===== src/rtl/fp16_intn_pkg.sv =====
// Shared fp16 field layout and packer state encoding for the fp16 -> small-int quantizers.
package fp16_intn_pkg;

    localparam int unsigned FP16_BIAS  = 15;
    localparam int unsigned FP16_EXP_W = 5;
    localparam int unsigned FP16_MAN_W = 10;

    typedef struct packed {
        logic                  sign;
        logic [FP16_EXP_W-1:0] exp;
        logic [FP16_MAN_W-1:0] man;
    } fp16_t;

    typedef enum logic {
        ST_FILL = 1'b0,
        ST_HOLD = 1'b1
    } pack_state_e;

endpackage


===== src/rtl/fp16_to_intn_conv.sv =====
// Combinational fp16 -> signed INT_WIDTH conversion, round-to-nearest-even with saturation.
module fp16_to_intn_conv
    import fp16_intn_pkg::*;
#(
    parameter int unsigned INT_WIDTH = 4
) (
    input  logic [15:0]          fp16_i,
    output logic [INT_WIDTH-1:0] value_c,
    output logic                 sat_c
);

    localparam int unsigned FIX_W = 20;
    localparam int unsigned MAG_W = 10;
    localparam logic [FP16_EXP_W-1:0] EXP_HALF = FP16_EXP_W'(FP16_BIAS - 1);
    localparam logic [FP16_EXP_W-1:0] EXP_BIG  = FP16_EXP_W'(FP16_BIAS + 8);
    localparam logic [MAG_W-1:0] POS_LIM = MAG_W'((1 << (INT_WIDTH - 1)) - 1);
    localparam logic [MAG_W-1:0] NEG_LIM = MAG_W'(1 << (INT_WIDTH - 1));
    localparam logic [INT_WIDTH-1:0] INT_MAX = {1'b0, {(INT_WIDTH-1){1'b1}}};
    localparam logic [INT_WIDTH-1:0] INT_MIN = {1'b1, {(INT_WIDTH-1){1'b0}}};

    fp16_t                 f;
    logic [FP16_MAN_W:0]   sig;
    logic [FIX_W-1:0]      fixed;
    logic [FIX_W-FP16_MAN_W-2:0] int_part;
    logic                  round_up;
    logic [MAG_W-1:0]      mag;
    logic [MAG_W-1:0]      sval;
    logic                  ovf;

    // fixed holds |value| scaled by 2^(MAN_W+1); only exponents 14..22 can land in range
    always_comb begin
        f        = fp16_t'(fp16_i);
        sig      = {1'b1, f.man};
        fixed    = '0;
        int_part = '0;
        round_up = 1'b0;
        mag      = '0;
        sval     = '0;
        ovf      = 1'b0;
        value_c  = '0;
        sat_c    = 1'b0;

        if (f.exp == '1) begin
            sat_c   = 1'b1;
            if (f.man == '0) begin
                value_c = f.sign ? INT_MIN : INT_MAX;
            end
        end else if (f.exp >= EXP_BIG) begin
            sat_c   = 1'b1;
            value_c = f.sign ? INT_MIN : INT_MAX;
        end else if (f.exp >= EXP_HALF) begin
            fixed    = FIX_W'(sig) << (f.exp - EXP_HALF);
            int_part = fixed[FIX_W-1:FP16_MAN_W+1];
            round_up = fixed[FP16_MAN_W] && ((|fixed[FP16_MAN_W-1:0]) || int_part[0]);
            mag      = MAG_W'(int_part) + MAG_W'(round_up);
            ovf      = f.sign ? (mag > NEG_LIM) : (mag > POS_LIM);
            if (ovf) begin
                sat_c   = 1'b1;
                value_c = f.sign ? INT_MIN : INT_MAX;
            end else begin
                sval    = f.sign ? (~mag + MAG_W'(1)) : mag;
                value_c = sval[INT_WIDTH-1:0];
            end
        end
    end

endmodule


===== src/rtl/fp16_to_intn_packer.sv =====
// Packs PACK_NUM converted fp16 elements into one output word with a single-entry output register.
module fp16_to_intn_packer
    import fp16_intn_pkg::*;
#(
    parameter int unsigned INT_WIDTH = 4,
    parameter int unsigned PACK_NUM  = 8
) (
    input  logic                          clk_i,
    input  logic                          rst_ni,
    input  logic [15:0]                   fp16_i,
    input  logic                          in_valid_i,
    input  logic                          in_last_i,
    output logic                          in_ready_o,
    output logic [INT_WIDTH*PACK_NUM-1:0] out_data_o,
    output logic                          out_valid_o,
    output logic                          out_last_o,
    input  logic                          out_ready_i,
    output logic [15:0]                   sat_cnt_o
);

    localparam int unsigned DATA_W = INT_WIDTH * PACK_NUM;
    localparam int unsigned LANE_W = (PACK_NUM > 1) ? $clog2(PACK_NUM) : 1;
    localparam logic [LANE_W-1:0] LAST_LANE = LANE_W'(PACK_NUM - 1);

    pack_state_e          state_q, state_d;
    logic [LANE_W-1:0]    lane_cnt_q, lane_cnt_d;
    logic [DATA_W-1:0]    pack_q, pack_d, pack_wr;
    logic [DATA_W-1:0]    out_data_q, out_data_d;
    logic                 out_last_q, out_last_d;
    logic [15:0]          sat_cnt_q, sat_cnt_d;
    logic [INT_WIDTH-1:0] conv_value;
    logic                 conv_sat;
    logic                 accept;
    logic                 complete;

    fp16_to_intn_conv #(
        .INT_WIDTH(INT_WIDTH)
    ) u_conv (
        .fp16_i (fp16_i),
        .value_c(conv_value),
        .sat_c  (conv_sat)
    );

    assign out_valid_o = (state_q == ST_HOLD);
    assign in_ready_o  = !out_valid_o || out_ready_i;
    assign out_data_o  = out_data_q;
    assign out_last_o  = out_last_q;
    assign sat_cnt_o   = sat_cnt_q;
    assign accept      = in_valid_i && in_ready_o;
    assign complete    = accept && ((lane_cnt_q == LAST_LANE) || in_last_i);

    always_ff @(posedge clk_i or negedge rst_ni) begin
        if (!rst_ni) begin
            state_q    <= ST_FILL;
            lane_cnt_q <= '0;
            pack_q     <= '0;
            out_data_q <= '0;
            out_last_q <= 1'b0;
            sat_cnt_q  <= '0;
        end else begin
            state_q    <= state_d;
            lane_cnt_q <= lane_cnt_d;
            pack_q     <= pack_d;
            out_data_q <= out_data_d;
            out_last_q <= out_last_d;
            sat_cnt_q  <= sat_cnt_d;
        end
    end

    // pack register is cleared on completion so lanes above the closing one read as zero
    always_comb begin
        state_d    = state_q;
        lane_cnt_d = lane_cnt_q;
        pack_d     = pack_q;
        out_data_d = out_data_q;
        out_last_d = out_last_q;
        sat_cnt_d  = sat_cnt_q;
        pack_wr    = pack_q;

        for (int unsigned i = 0; i < PACK_NUM; i++) begin
            if (lane_cnt_q == LANE_W'(i)) begin
                pack_wr[i*INT_WIDTH +: INT_WIDTH] = conv_value;
            end
        end

        case (state_q)
            ST_FILL: if (complete) state_d = ST_HOLD;
            ST_HOLD: begin
                if (complete) begin
                    state_d = ST_HOLD;
                end else if (out_ready_i) begin
                    state_d = ST_FILL;
                end
            end
            default: state_d = ST_FILL;
        endcase

        if (accept) begin
            if (complete) begin
                out_data_d = pack_wr;
                out_last_d = in_last_i;
                pack_d     = '0;
                lane_cnt_d = '0;
            end else begin
                pack_d     = pack_wr;
                lane_cnt_d = lane_cnt_q + LANE_W'(1);
            end
            if (conv_sat && (sat_cnt_q != 16'hFFFF)) begin
                sat_cnt_d = sat_cnt_q + 16'd1;
            end
        end
    end

endmodule

===== config.mk =====
export PLATFORM = asap7
export DESIGN_NAME = fp16_to_intn_packer
export DESIGN_NICKNAME = d
export VERILOG_FILES = /design/src/rtl/fp16_intn_pkg.sv /design/src/rtl/fp16_to_intn_conv.sv /design/src/rtl/fp16_to_intn_packer.sv
export SDC_FILE = /design/constraint.sdc
export NUM_CORES = 1
export LEC_CHECK = 0
export BUFFER_PORTS_ARGS = -buffer_cell BUFx2_ASAP7_75t_R
export CAP_MARGIN = 20
export CORE_MARGIN = 1
export CORE_UTILIZATION = 40
export CORNER = TC
export DETAILED_ROUTE_END_ITERATION = 16
export GPL_TIMING_DRIVEN = 1
export PLACE_DENSITY = 0.72
export SETUP_SLACK_MARGIN = 20.0
export SYNTH_ARGS = -nofsm -noshare
export SYNTH_HDL_FRONTEND = slang
export SYNTH_HIERARCHICAL = 1
export SYNTH_MINIMUM_KEEP_SIZE = 0
export SYNTH_SLANG_ARGS = --single-unit

===== constraint.sdc =====
# times in ps, capacitances in fF
create_clock -name clk_i -period 465 [get_ports clk_i]
set_input_delay 23.25 -clock clk_i [delete_from_list [all_inputs] [get_ports clk_i]]
set_output_delay 23.25 -clock clk_i [all_outputs]
set_load 2 [all_outputs]

==> results of run 1 <==
==> flip-flops by register name, indices dropped and copies added (netlist names) <==
| name | flops |
|---|---|
| out_data_o | 32 |
| pack_q | 32 |
| sat_cnt_o | 16 |
| lane_cnt_q | 3 |
| out_last_o | 1 |
| out_valid_o | 1 |
==> how the worst min path moves through the flow <==
stage / end / start / depth (start not counted) / slack, ps
after floorplan: lane_cnt_q[0]$_DFFE_PN0P_ / rst_ni / 0 / 2
after global placement: sat_cnt_o[10]$_DFFE_PN0P_ / rst_ni / 1 / 36
after detailed placement: sat_cnt_o[10]$_DFFE_PN0P_ / rst_ni / 1 / 36
after CTS: out_last_o$_DFFE_PN0P_ / in_last_i / 3 / 0.3
after global routing: out_data_o[7]$_DFFE_PN0P_ / rst_ni / 4 / 6
final: out_data_o[7]$_DFFE_PN0P_ / rst_ni / 4 / 8
==> layout make-up <==
cell class | instances | area share (%)
inverters | 96 | 4.46
repair buffers | 143 | 11.8
clock inverters | 5 | 0.515
clock buffers | 11 | 1.31
well taps | 104 | 3.06
multi-input cells | 375 | 42.6
tie cells | 85 | 3.76
flip-flops and latches | 85 | 32.5
==> cells in the final DEF (no fill, tap or decap), types with 5 or more instances in the layout <==
cell,Yosys,layout
XNOR2x2_ASAP7_75t_R,13,13
AO32x1_ASAP7_75t_R,32,32
AOI21x1_ASAP7_75t_R,34,34
BUFx4_ASAP7_75t_R,0,9
TIEHIx1_ASAP7_75t_R,1,85
INVx1_ASAP7_75t_R,93,88
OR4x1_ASAP7_75t_R,29,29
NAND2x1_ASAP7_75t_R,27,27
INVx2_ASAP7_75t_R,3,5
AND4x1_ASAP7_75t_R,7,7
OA21x2_ASAP7_75t_R,18,18
OR3x1_ASAP7_75t_R,18,18
AO211x2_ASAP7_75t_R,5,5
AND3x1_ASAP7_75t_R,17,17
BUFx6f_ASAP7_75t_R,6,5
AO21x1_ASAP7_75t_R,34,34
OA211x2_ASAP7_75t_R,37,37
NOR2x1_ASAP7_75t_R,13,13
BUFx3_ASAP7_75t_R,9,59
BUFx2_ASAP7_75t_R,22,79
DFFASRHQNx1_ASAP7_75t_R,85,85
AND2x2_ASAP7_75t_R,26,23
OAI21x1_ASAP7_75t_R,15,15
==> power breakdown <==
group          internal (mW)  switching (mW)
Clock                 0.0576          0.0802
Combinational          0.118           0.139
Sequential             0.210          0.0342
==> metrics by stage <==
stage               cell area (µm²)  TNS, ps  total power, mW  utilization [%]  hold slack, ps
floorplan                      87.0        0            0.435                -            2.09
global placement               96.6     -706            0.504             48.3            35.6
detailed placement             96.6     -811            0.506             48.3            35.6
CTS                            98.9        0            0.642             49.4           0.252
global route                   99.0        0            0.665             49.5            6.18
finish                         99.0        0            0.639             49.5            7.61
==> worst reg2reg max path: stages (launching register included) <==
cell and delay (ps):
DFFASRHQNx1_ASAP7_75t_R 87, OR3x1_ASAP7_75t_R 54, AO21x2_ASAP7_75t_R 101, AO21x1_ASAP7_75t_R 51, OA21x2_ASAP7_75t_R 22
==> kinds of logic (layout without fill, tap and decap cells) <==
group,count (synthesis),count (layout),synth area share [%]
other cells,1,85,0.0533
compound gates,203,203,29.6
flops,85,85,39.2
simple gates,153,153,17.8
buf+inv,136,255,9.57
xor+xnor,19,19,3.78
==> cells in the mapped netlist, drive strengths merged (5+ instances only) <==
cell type | count | area share (%)
AND2 | 27 | 2.9
AND3 | 18 | 2.1
AND4 | 7 | 0.87
AO21 | 36 | 3.9
AO211 | 5 | 1.4
AO32 | 32 | 4.5
AOI21 | 34 | 4.8
BUF | 40 | 4.4
DFFASRHQN | 85 | 39
INV | 96 | 5.2
NAND2 | 27 | 2.9
NOR2 | 13 | 1.4
OA21 | 18 | 2.2
OA211 | 37 | 5.3
OAI21 | 15 | 2.1
OR3 | 19 | 2.0
OR4 | 32 | 4.0
OR5 | 5 | 0.73
XNOR2 | 17 | 3.4
==> timing repair <==
action,4_1_cts,5_1_grt
hold buffers,7,1
setup buffers,0,0
gates resized for setup,0,0
hold endpoints to repair,24,1
==> metal layers <==
| metal | vias to the layer above | GRT usage [%] | part of all wire (%) |
|---|---|---|---|
| M1 | 2435 | - | - |
| M5 | 2 | 1.75 | 2.0 |
| M6 | 0 | 0 | 0.060 |
| M7 | - | 0 | 0 |
| M4 | 46 | 2.28 | 9.9 |
| M3 | 356 | 16.1 | 52 |
| M2 | 3401 | 17.5 | 36 |
==> impl_metrics.yaml, run 1 <==
yosys:
  yosys_warnings: 33
  syn_inst: 597
  syn-mean-instance-area_um2: 0.138
  post_synthesis_sequential_area_ratio_pct: 39.2
  ys_ff_latch: 85
  synthArstFlopShare_pct: 100
  synth.cell_area_um2: 82.1
  synth_ff_type: "DFFASRHQNx1_ASAP7_75t_R"
  netlist-cell-type-count: 45
worst_setup_path:
  cp_slowest_cell: "OR5x1_ASAP7_75t_R"
  critPathLaunch: "fp16_i[10]"
  critical_path_cell_count: 14
  reg2regPathDepth: 4
  crit_path_max_fanout: 14
  worstSetupEndpoint: "out_data_o[22]$_DFFE_PN0P_"
  crit-reg2reg-launch: "lane_cnt_q[1]$_DFFE_PN0P_"
  worst-r2r-setup-slack_ps: 133
  timing.critical_path.from_type: "input port"
  worst_r2r_endpoint: "out_data_o[28]$_DFFE_PN0P_"
  timing.critical_path.buf_inv: 3
  timing.critical_path.slowest_cell_delay_ps: 49
  cp.required_ps: 509
  series_of_cell_instances_along_the_critical_path: "BUFx2 -> INVx2 -> AO21x1 -> OA22x2 -> OA33x2 -> OR5x1 -> AO221x1 -> AOI221x1 -> OA211x2 -> OA22x2 -> INVx5 -> OR4x1 -> OA211x2 -> AOI21x1"
  setup.worst_path.class: "input port to flop"
  crit_path_end_kind: "flop"
  worst_path_arrival_ps: 472
  cp_top_family: "compound AO/OA/AOI/OAI gates"
finish:
  proportion_of_layout_cells_with_a_drive_suffix_above_1_pct: 36.4
  fill_cells: 1092
  final_non_filler_cells: 904
  multi_input_comb_area_um2: 42.2
  layout.nets: 816
  antenna-diode-count: 0
  ff_latch_area_um2: 32.2
  areaGrowthSynthToFinish_pct: 20.6
placed_design:
  numPortBuffers: 71
  dp_cells: 880
  placement.setup.worst_slack_ps: -32.5
  routabilityCongestion: 0.552
  dp_hpwl_um: 1250
power_and_ir_drop:
  power_density_nw_per_um2: 6460
  lkg_pwr_nw: 68.4
  ir_worst_vdd_uv: 2000
route:
  detailroute.via_count: 6240
  drt_first_iter_violations: 209
  route.detailed.drc: 0
  m3_wire_length_um: 867
  drt-total-wl_um: 1670
  wl_m2_um: 599
  wl_per_instance_um: 1.85
  m4_wirelength_um: 165
  final_antenna_net_count: 0
  via_to_cell_ratio: 6.90
  dr.pass1.iters: 4
floorplan:
  fp.dieArea_um2: 267
  row_count: 52
  die_outline_width_um: 16.3
  io-pin-count: 72
  core-area_um2: 200
  chipHeight_um: 16.3
  initial_utilization_pct: 41.0
clock_network:
  numClockSinks: 85
  cts.path.max_buffers: 2
  ctsRootBufferMaster: "BUFx4_ASAP7_75t_R"
  numCtsBuffers: 9
  cts_htree_levels: 3
  cts_tree: "built"
  clkSlewWorstSetupHoldPaths_ps: 26
  clock_latency_ps: 66
grt:
  grt_pass1_wl_um: 2690
  first_global_vias: 5586
  grt_util_all_layers_pct: 7.75
  gr-total-overflow: 0
  largest_net_degree_at_the_start_of_global_routing: 70
timing:
  post-route-min-period_ps: 427
  maxSlewHeadroom_pct: 44.5
  setup_repair_after_global_routing_missed_its_margin: "false"
  finalSetupViolations: 0
  final_critical_path_setup_slack_ps: 37.8
  maxClockFrequency_mhz: 2340
  report.final.hold_viol_count: 0
  worst-slew-pin-transition_ps: 178
  final.period_utilization_pct: 91.9
  report.final.slew_viol_count: 0
  worst_clock_skew_ps: 4.59
job:
  drv_cap: 0
outcome:
  status: "finished, final reports clean"
min_path:
  worstHoldPathType: "input port to async pin"
Note: power is estimated with default switching activity, not from simulation.
==> inputs of run 2 (changes only) <==
--- a/config.mk
+++ b/config.mk
@@ -8,11 +8,11 @@
 export BUFFER_PORTS_ARGS = -buffer_cell BUFx2_ASAP7_75t_R
 export CAP_MARGIN = 20
 export CORE_MARGIN = 1
-export CORE_UTILIZATION = 40
+export CORE_UTILIZATION = 45
 export CORNER = TC
 export DETAILED_ROUTE_END_ITERATION = 16
 export GPL_TIMING_DRIVEN = 1
-export PLACE_DENSITY = 0.72
+export PLACE_DENSITY = 0.78
 export SETUP_SLACK_MARGIN = 20.0
 export SYNTH_ARGS = -nofsm -noshare
 export SYNTH_HDL_FRONTEND = slang
==> run 2 against run 1 <==
  * Power up 0.16%
  * Sequential power barely moved
  * Worst setup slack improved by 4.6 ps
  * Clock skew grew 0.21 ps
  * Via count increased by 2.0%
  * First-iteration DRC count is the same
  * Critical path depth stayed put
  * Register-to-register slack worse by 18 ps
  * Non-clock buffer count grew 2
  * Wire length is 2.0% higher
  * Clock power is essentially flat
  * Largest cell class unchanged
==> impl_metrics.yaml, run 2 (synthesized netlist as in run 1, its figures left out) <==
outcome:
  status: "finished, final reports clean"
clock_network:
  clock_latency_ps: 65
  cts_htree_levels: 3
  cts_setup_buffers: 0
  cts.path.max_buffers: 2
  clkSlewWorstSetupHoldPaths_ps: 26
  cts_tree: "built"
  ctsRootBufferMaster: "BUFx4_ASAP7_75t_R"
  numCtsBuffers: 9
  numClockSinks: 85
min_path:
  worst_hold_path.endpoint: "out_valid_o$_DFF_PN0_"
  holdPathStages: 4
  min_from: "out_ready_i"
  worstHoldPathType: "input port to flop"
floorplan:
  fp.dieArea_um2: 240
  initial_utilization_pct: 46.2
  io-pin-count: 72
  die_outline_width_um: 15.5
  core-area_um2: 178
  chipHeight_um: 15.5
  row_count: 49
power_and_ir_drop:
  power.share.clock_pct: 21.1
  power.switching_fraction_pct: 39.9
  power_density_nw_per_um2: 6450
  p_int_mw: 0.385
  ir_worst_vdd_uv: 1790
  p_seq_share_pct: 38.5
  share_comb_of_total_power_pct: 40.4
  netSwitchingPower_mw: 0.255
  lkg_pwr_nw: 68.6
finish:
  proportion_of_layout_cells_with_a_drive_suffix_above_1_pct: 36.5
  layout.nets: 818
  layout.cells.most_common: "INVx1_ASAP7_75t_R"
  areaGrowthSynthToFinish_pct: 20.9
  layout.cells.most_common_list: "INVx1_ASAP7_75t_R, DFFASRHQNx1_ASAP7_75t_R, TIEHIx1_ASAP7_75t_R"
  antenna-diode-count: 0
  final_non_filler_cells: 900
worst_setup_path:
  worst_r2r_endpoint: "out_data_o[30]$_DFFE_PN0P_"
  cp.required_ps: 513
  crit-reg2reg-launch: "lane_cnt_q[2]$_DFFE_PN0P_"
  worst-r2r-setup-slack_ps: 115
  crit_path_end_kind: "flop"
  reg2regPathDepth: 4
  worst_path_arrival_ps: 470
  timing.critical_path.from_type: "input port"
  setup.worst_path.class: "input port to flop"
  crit_path_max_fanout: 13
route:
  route.detailed.drc: 0
  drt_first_iter_violations: 209
  dr.pass1.iters: 4
  via_to_cell_ratio: 7.07
  detailroute.via_count: 6363
  drt-total-wl_um: 1700
  wl_per_instance_um: 1.89
  final_antenna_net_count: 0
placed_design:
  routabilityCongestion: 0.549
  placement.setup.worst_slack_ps: -28.3
  numPortBuffers: 71
  dp_hpwl_um: 1310
  dp_cells: 880
timing:
  maxSlewHeadroom_pct: 29.7
  worst-slew-pin-transition_ps: 225
  worst_clock_skew_ps: 4.81
  setup_repair_after_global_routing_missed_its_margin: "false"
  maxClockFrequency_mhz: 2370
  report.final.hold_viol_count: 0
  report.final.slew_viol_count: 0
  final.period_utilization_pct: 90.9
  final_critical_path_setup_slack_ps: 42.5
  post-route-min-period_ps: 423
  finalSetupViolations: 0
grt:
  gr-total-overflow: 0
  grt_util_all_layers_pct: 8.64
  first_global_vias: 5770
  grt_pass1_wl_um: 2770
  largest_net_degree_at_the_start_of_global_routing: 52
job:
  drv_cap: 0
## run 2: power groups by stage
stage	Combinational [mW]	Clock (mW)	Sequential, mW
floorplan	0.192	0	0.243
global route	0.271	0.143	0.249
global placement	0.256	0	0.251
CTS	0.259	0.136	0.246
detailed placement	0.259	0	0.251
finish	0.259	0.135	0.246
## run 2: timing repair
| item | CTS | global route |
|---|---|---|
| hold buffers | 4 | 0 |
| hold endpoints to repair | 16 | 0 |
| resized for setup | 0 | 0 |
| endpoints found under the setup margin | 0 | 0 |
## run 2: how the worst max path moves through the flow
stage / startpoint / end / slack [ps] / depth (start not counted)
after global routing: fp16_i[11] / sat_cnt_o[14]$_DFFE_PN0P_ / 35 / 14
after CTS: fp16_i[11] / sat_cnt_o[8]$_DFFE_PN0P_ / 44 / 14
after floorplan: fp16_i[11] / sat_cnt_o[14]$_DFFE_PN0P_ / 6 / 14
final: fp16_i[11] / sat_cnt_o[8]$_DFFE_PN0P_ / 42 / 14
after global placement: fp16_i[11] / sat_cnt_o[14]$_DFFE_PN0P_ / -23 / 14
after detailed placement: fp16_i[11] / sat_cnt_o[14]$_DFFE_PN0P_ / -28 / 14
## run 2: per-layer routing
| layer | up-vias | global-route usage (%) | routed length (µm) |
|---|---|---|---|
| M2 | 3471 | 20.0 | 610 |
| M7 | - | 0 | 0 |
| M1 | 2441 | - | - |
| M4 | 56 | 1.54 | 161 |
| M5 | 0 | 2.50 | 56 |
| M6 | 0 | 0 | 0 |
| M3 | 395 | 18.0 | 874 |
## run 2: per-stage QoR
step	hold slack, ps	TNS [ps]	utilization (%)	instance area (µm²)	power [mW]
floorplan	2.09	0	-	87.0	0.435
global placement	57.1	-437	54.5	97.0	0.507
detailed placement	57.1	-534	54.5	97.0	0.510
CTS	0.548	0	55.8	99.2	0.641
global route	0.323	0	55.8	99.2	0.663
finish	1.86	0	55.8	99.2	0.640
## run 2: layout make-up
class	count	area, µm²
inverters	96	4.42
multi-input cells	375	42.2
well taps	98	2.86
repair buffers	145	11.9
flip-flops and latches	85	32.2
clock inverters	5	0.714
clock buffers	11	1.27
tie cells	85	3.72
fillers	922	78.7
## run 2: worst max-delay path, stage by stage
cell and delay, ps:
BUFx2_ASAP7_75t_R 36, INVx3_ASAP7_75t_R 30, OR3x1_ASAP7_75t_R 37, OA211x2_ASAP7_75t_R 39, OA21x2_ASAP7_75t_R 29, OAI21x1_ASAP7_75t_R 27
OR4x1_ASAP7_75t_R 26, AOI221x1_ASAP7_75t_R 28, AO22x1_ASAP7_75t_R 37, OAI21x1_ASAP7_75t_R 19, BUFx6f_ASAP7_75t_R 22, AND5x1_ASAP7_75t_R 51
AND4x1_ASAP7_75t_R 37, XNOR2x2_ASAP7_75t_R 24
==> inputs of run 3 (changes only) <==
==> constraint.sdc (replaced) <==
# times in ps, capacitances in fF
create_clock -name clk_i -period 465 [get_ports clk_i]
set_input_delay 23.25 -clock clk_i [delete_from_list [all_inputs] [get_ports clk_i]]
set_output_delay 23.25 -clock clk_i [all_outputs]
set_load 0.5 [all_outputs]
==> run 3 against run 2 <==
  * The flow now finishes with violations (hold timing)
  * Via count increased by 0.13%
  * Count of clock-buffer cells in the layout increased by 1
  * Highest routed layer unchanged
  * Critical endpoint is now sat_cnt_o[6]$_DFFE_PN0P_
  * Largest power group is now sequential cells
  * Worst hold slack got worse by 9.2 ps
==> impl_metrics.yaml, run 3 (synthesized netlist as in run 1, its figures left out) <==
power_and_ir_drop:
  lkg_pwr_nw: 67.7
  p_int_mw: 0.384
  power_mw: 0.617
  power_density_nw_per_um2: 6260
  power.switching_fraction_pct: 37.8
  power.share.clock_pct: 21.5
  p_seq_share_pct: 39.8
  share_comb_of_total_power_pct: 38.8
  netSwitchingPower_mw: 0.233
  ir_worst_vdd_uv: 1810
worst_setup_path:
  timing.critical_path.from_type: "input port"
  timing.critical_path.slowest_cell_delay_ps: 50
  cp.required_ps: 511
  worst_path_arrival_ps: 468
  setup.worst_path.class: "input port to flop"
  cp_slowest_cell: "AND5x1_ASAP7_75t_R"
  cp_top_family: "compound AO/OA/AOI/OAI gates"
  timing.critical_path.buf_inv: 4
  crit_path_max_fanout: 7
  crit_path_end_kind: "flop"
  series_of_cell_instances_along_the_critical_path: "BUFx2 -> INVx2 -> BUFx3 -> AO211x2 -> AND4x1 -> OA31x2 -> OAI21x1 -> OAI22x1 -> AOI221x1 -> AO22x1 -> OAI21x1 -> BUFx3 -> AND5x1 -> AND4x1 -> XNOR2x2"
floorplan:
  die_outline_width_um: 15.5
  row_count: 49
  io-pin-count: 72
  core-area_um2: 178
  fp.dieArea_um2: 240
  chipHeight_um: 15.5
  initial_utilization_pct: 46.2
timing:
  post-route-min-period_ps: 422
  final_critical_path_setup_slack_ps: 43.1
  finalSetupViolations: 0
  worst-slew-pin-transition_ps: 253
  worst_clock_skew_ps: 4.75
  report.final.hold_viol_count: 5
  setup_total_negative_slack_ps: 0
  worst_hold_slack_ps: -7.34
  final.period_utilization_pct: 90.7
  maxClockFrequency_mhz: 2370
  maxSlewHeadroom_pct: 21.0
  report.final.slew_viol_count: 0
  setup_repair_after_global_routing_missed_its_margin: "false"
route:
  dr.pass1.iters: 4
  drt-total-wl_um: 1710
  via_to_cell_ratio: 7.13
  detailroute.via_count: 6371
  wl_per_instance_um: 1.91
  drt_first_iter_violations: 173
  final_antenna_net_count: 0
  route.detailed.drc: 0
clock_network:
  postCtsResizedCells: 0
  cts.path.max_buffers: 2
  ctsRootBufferMaster: "BUFx4_ASAP7_75t_R"
  numCtsBuffers: 9
  clkSlewWorstSetupHoldPaths_ps: 26
  ctsHoldBuffers: 3
  clock_latency_ps: 65
  numClockSinks: 85
  cts_tree: "built"
  cts_setup_buffers: 0
  cts_htree_levels: 3
placed_design:
  dp_hpwl_um: 1290
  placement.setup.worst_slack_ps: -24.5
  routabilityCongestion: 0.581
  postPlaceCellArea_um2: 96.4
  numPortBuffers: 71
finish:
  layout.cells.most_common: "INVx1_ASAP7_75t_R"
  final_design_area_no_fill_um2: 98.5
  antenna-diode-count: 0
  fill_cells: 914
  ff_latch_area_um2: 32.2
  proportion_of_layout_cells_with_a_drive_suffix_above_1_pct: 36.0
  multi_input_comb_area_um2: 42.2
  areaGrowthSynthToFinish_pct: 20.0
  layout.nets: 811
  layout.cells.most_common_list: "INVx1_ASAP7_75t_R, DFFASRHQNx1_ASAP7_75t_R, TIEHIx1_ASAP7_75t_R"
grt:
  grt_pass1_wl_um: 2800
  largest_net_degree_at_the_start_of_global_routing: 53
  first_global_vias: 5780
  grt_util_all_layers_pct: 8.72
  gr-total-overflow: 0
outcome:
  status: "finished with violations"
  violations_in_the_final_reports: "hold timing"
job:
  drv_cap: 0
min_path:
  worstHoldPathType: "input port to async pin"
==> run 3: cell count changes in the layout (fill, tap and decap cells not counted), sizes merged <==
cell  change
BUF       -6
INV       -1
==> run 3: power by group through the flow <==
stage               Sequential, mW  Combinational, mW  Clock (mW)
floorplan                    0.243              0.174           0
global placement             0.250              0.237           0
detailed placement           0.250              0.239           0
CTS                          0.245              0.240       0.133
global route                 0.248              0.252       0.140
finish                       0.245              0.239       0.133
==> run 3: final cells by class <==
cell class                 count  share of cell area [%]
tap                           98                    2.90
clock inverter                 4                   0.577
clock buffer                  12                    1.36
timing repair buffer         138                    11.4
tie                           85                    3.77
sequential                    85                    32.7
inverter                      96                    4.51
multi-input combinational    375                    42.8
==> run 3: per-stage QoR <==
step / hold slack (ps) / utilization [%] / instances
2_1_floorplan: 2.09 / - / 681
3_3_place_gp: 57.3 / 54.2 / 874
3_5_place_dp: 56.9 / 54.2 / 874
4_1_cts: 1.20 / 55.4 / 893
5_1_grt: 0.0726 / 55.4 / 893
6_report: -7.34 / 55.4 / 893
==> run 3: final timing paths <==
path	start	endpoint	slack (ps)	depth (start not counted)
worst max-delay path	fp16_i[10]	sat_cnt_o[6]$_DFFE_PN0P_	43	15
worst min-delay path	rst_ni	pack_q[24]$_DFFE_PN0P_	-7	1
worst max register to register	lane_cnt_q[2]$_DFFE_PN0P_	out_data_o[29]$_DFFE_PN0P_	110	4
worst min register to register	out_data_o[23]$_DFFE_PN0P_	out_data_o[23]$_DFFE_PN0P_	56	1
max in group asynchronous	rst_ni	out_data_o[1]$_DFFE_PN0P_	361	2
min in group clk_i	out_ready_i	out_valid_o$_DFF_PN0_	2	4
==> run 3: worst register-to-register path: stages, from the launching register on <==
cell                     delay (ps)
DFFASRHQNx1_ASAP7_75t_R         108
OR3x1_ASAP7_75t_R                56
AO21x2_ASAP7_75t_R              100
AO21x1_ASAP7_75t_R               52
OA21x2_ASAP7_75t_R               22
==> run 3: metal layers <==
layer  track usage (%)  part of all wire (%)  vias to the layer above  wire (µm)
M1                   -                     -                     2426          -
M7                   0                     0                        -          0
M4                1.80                    10                       59        171
M2                20.1                    35                     3467        604
M5                2.21                   2.4                        0         41
M6                   0                     0                        0          0
M3                18.3                    52                      419        887
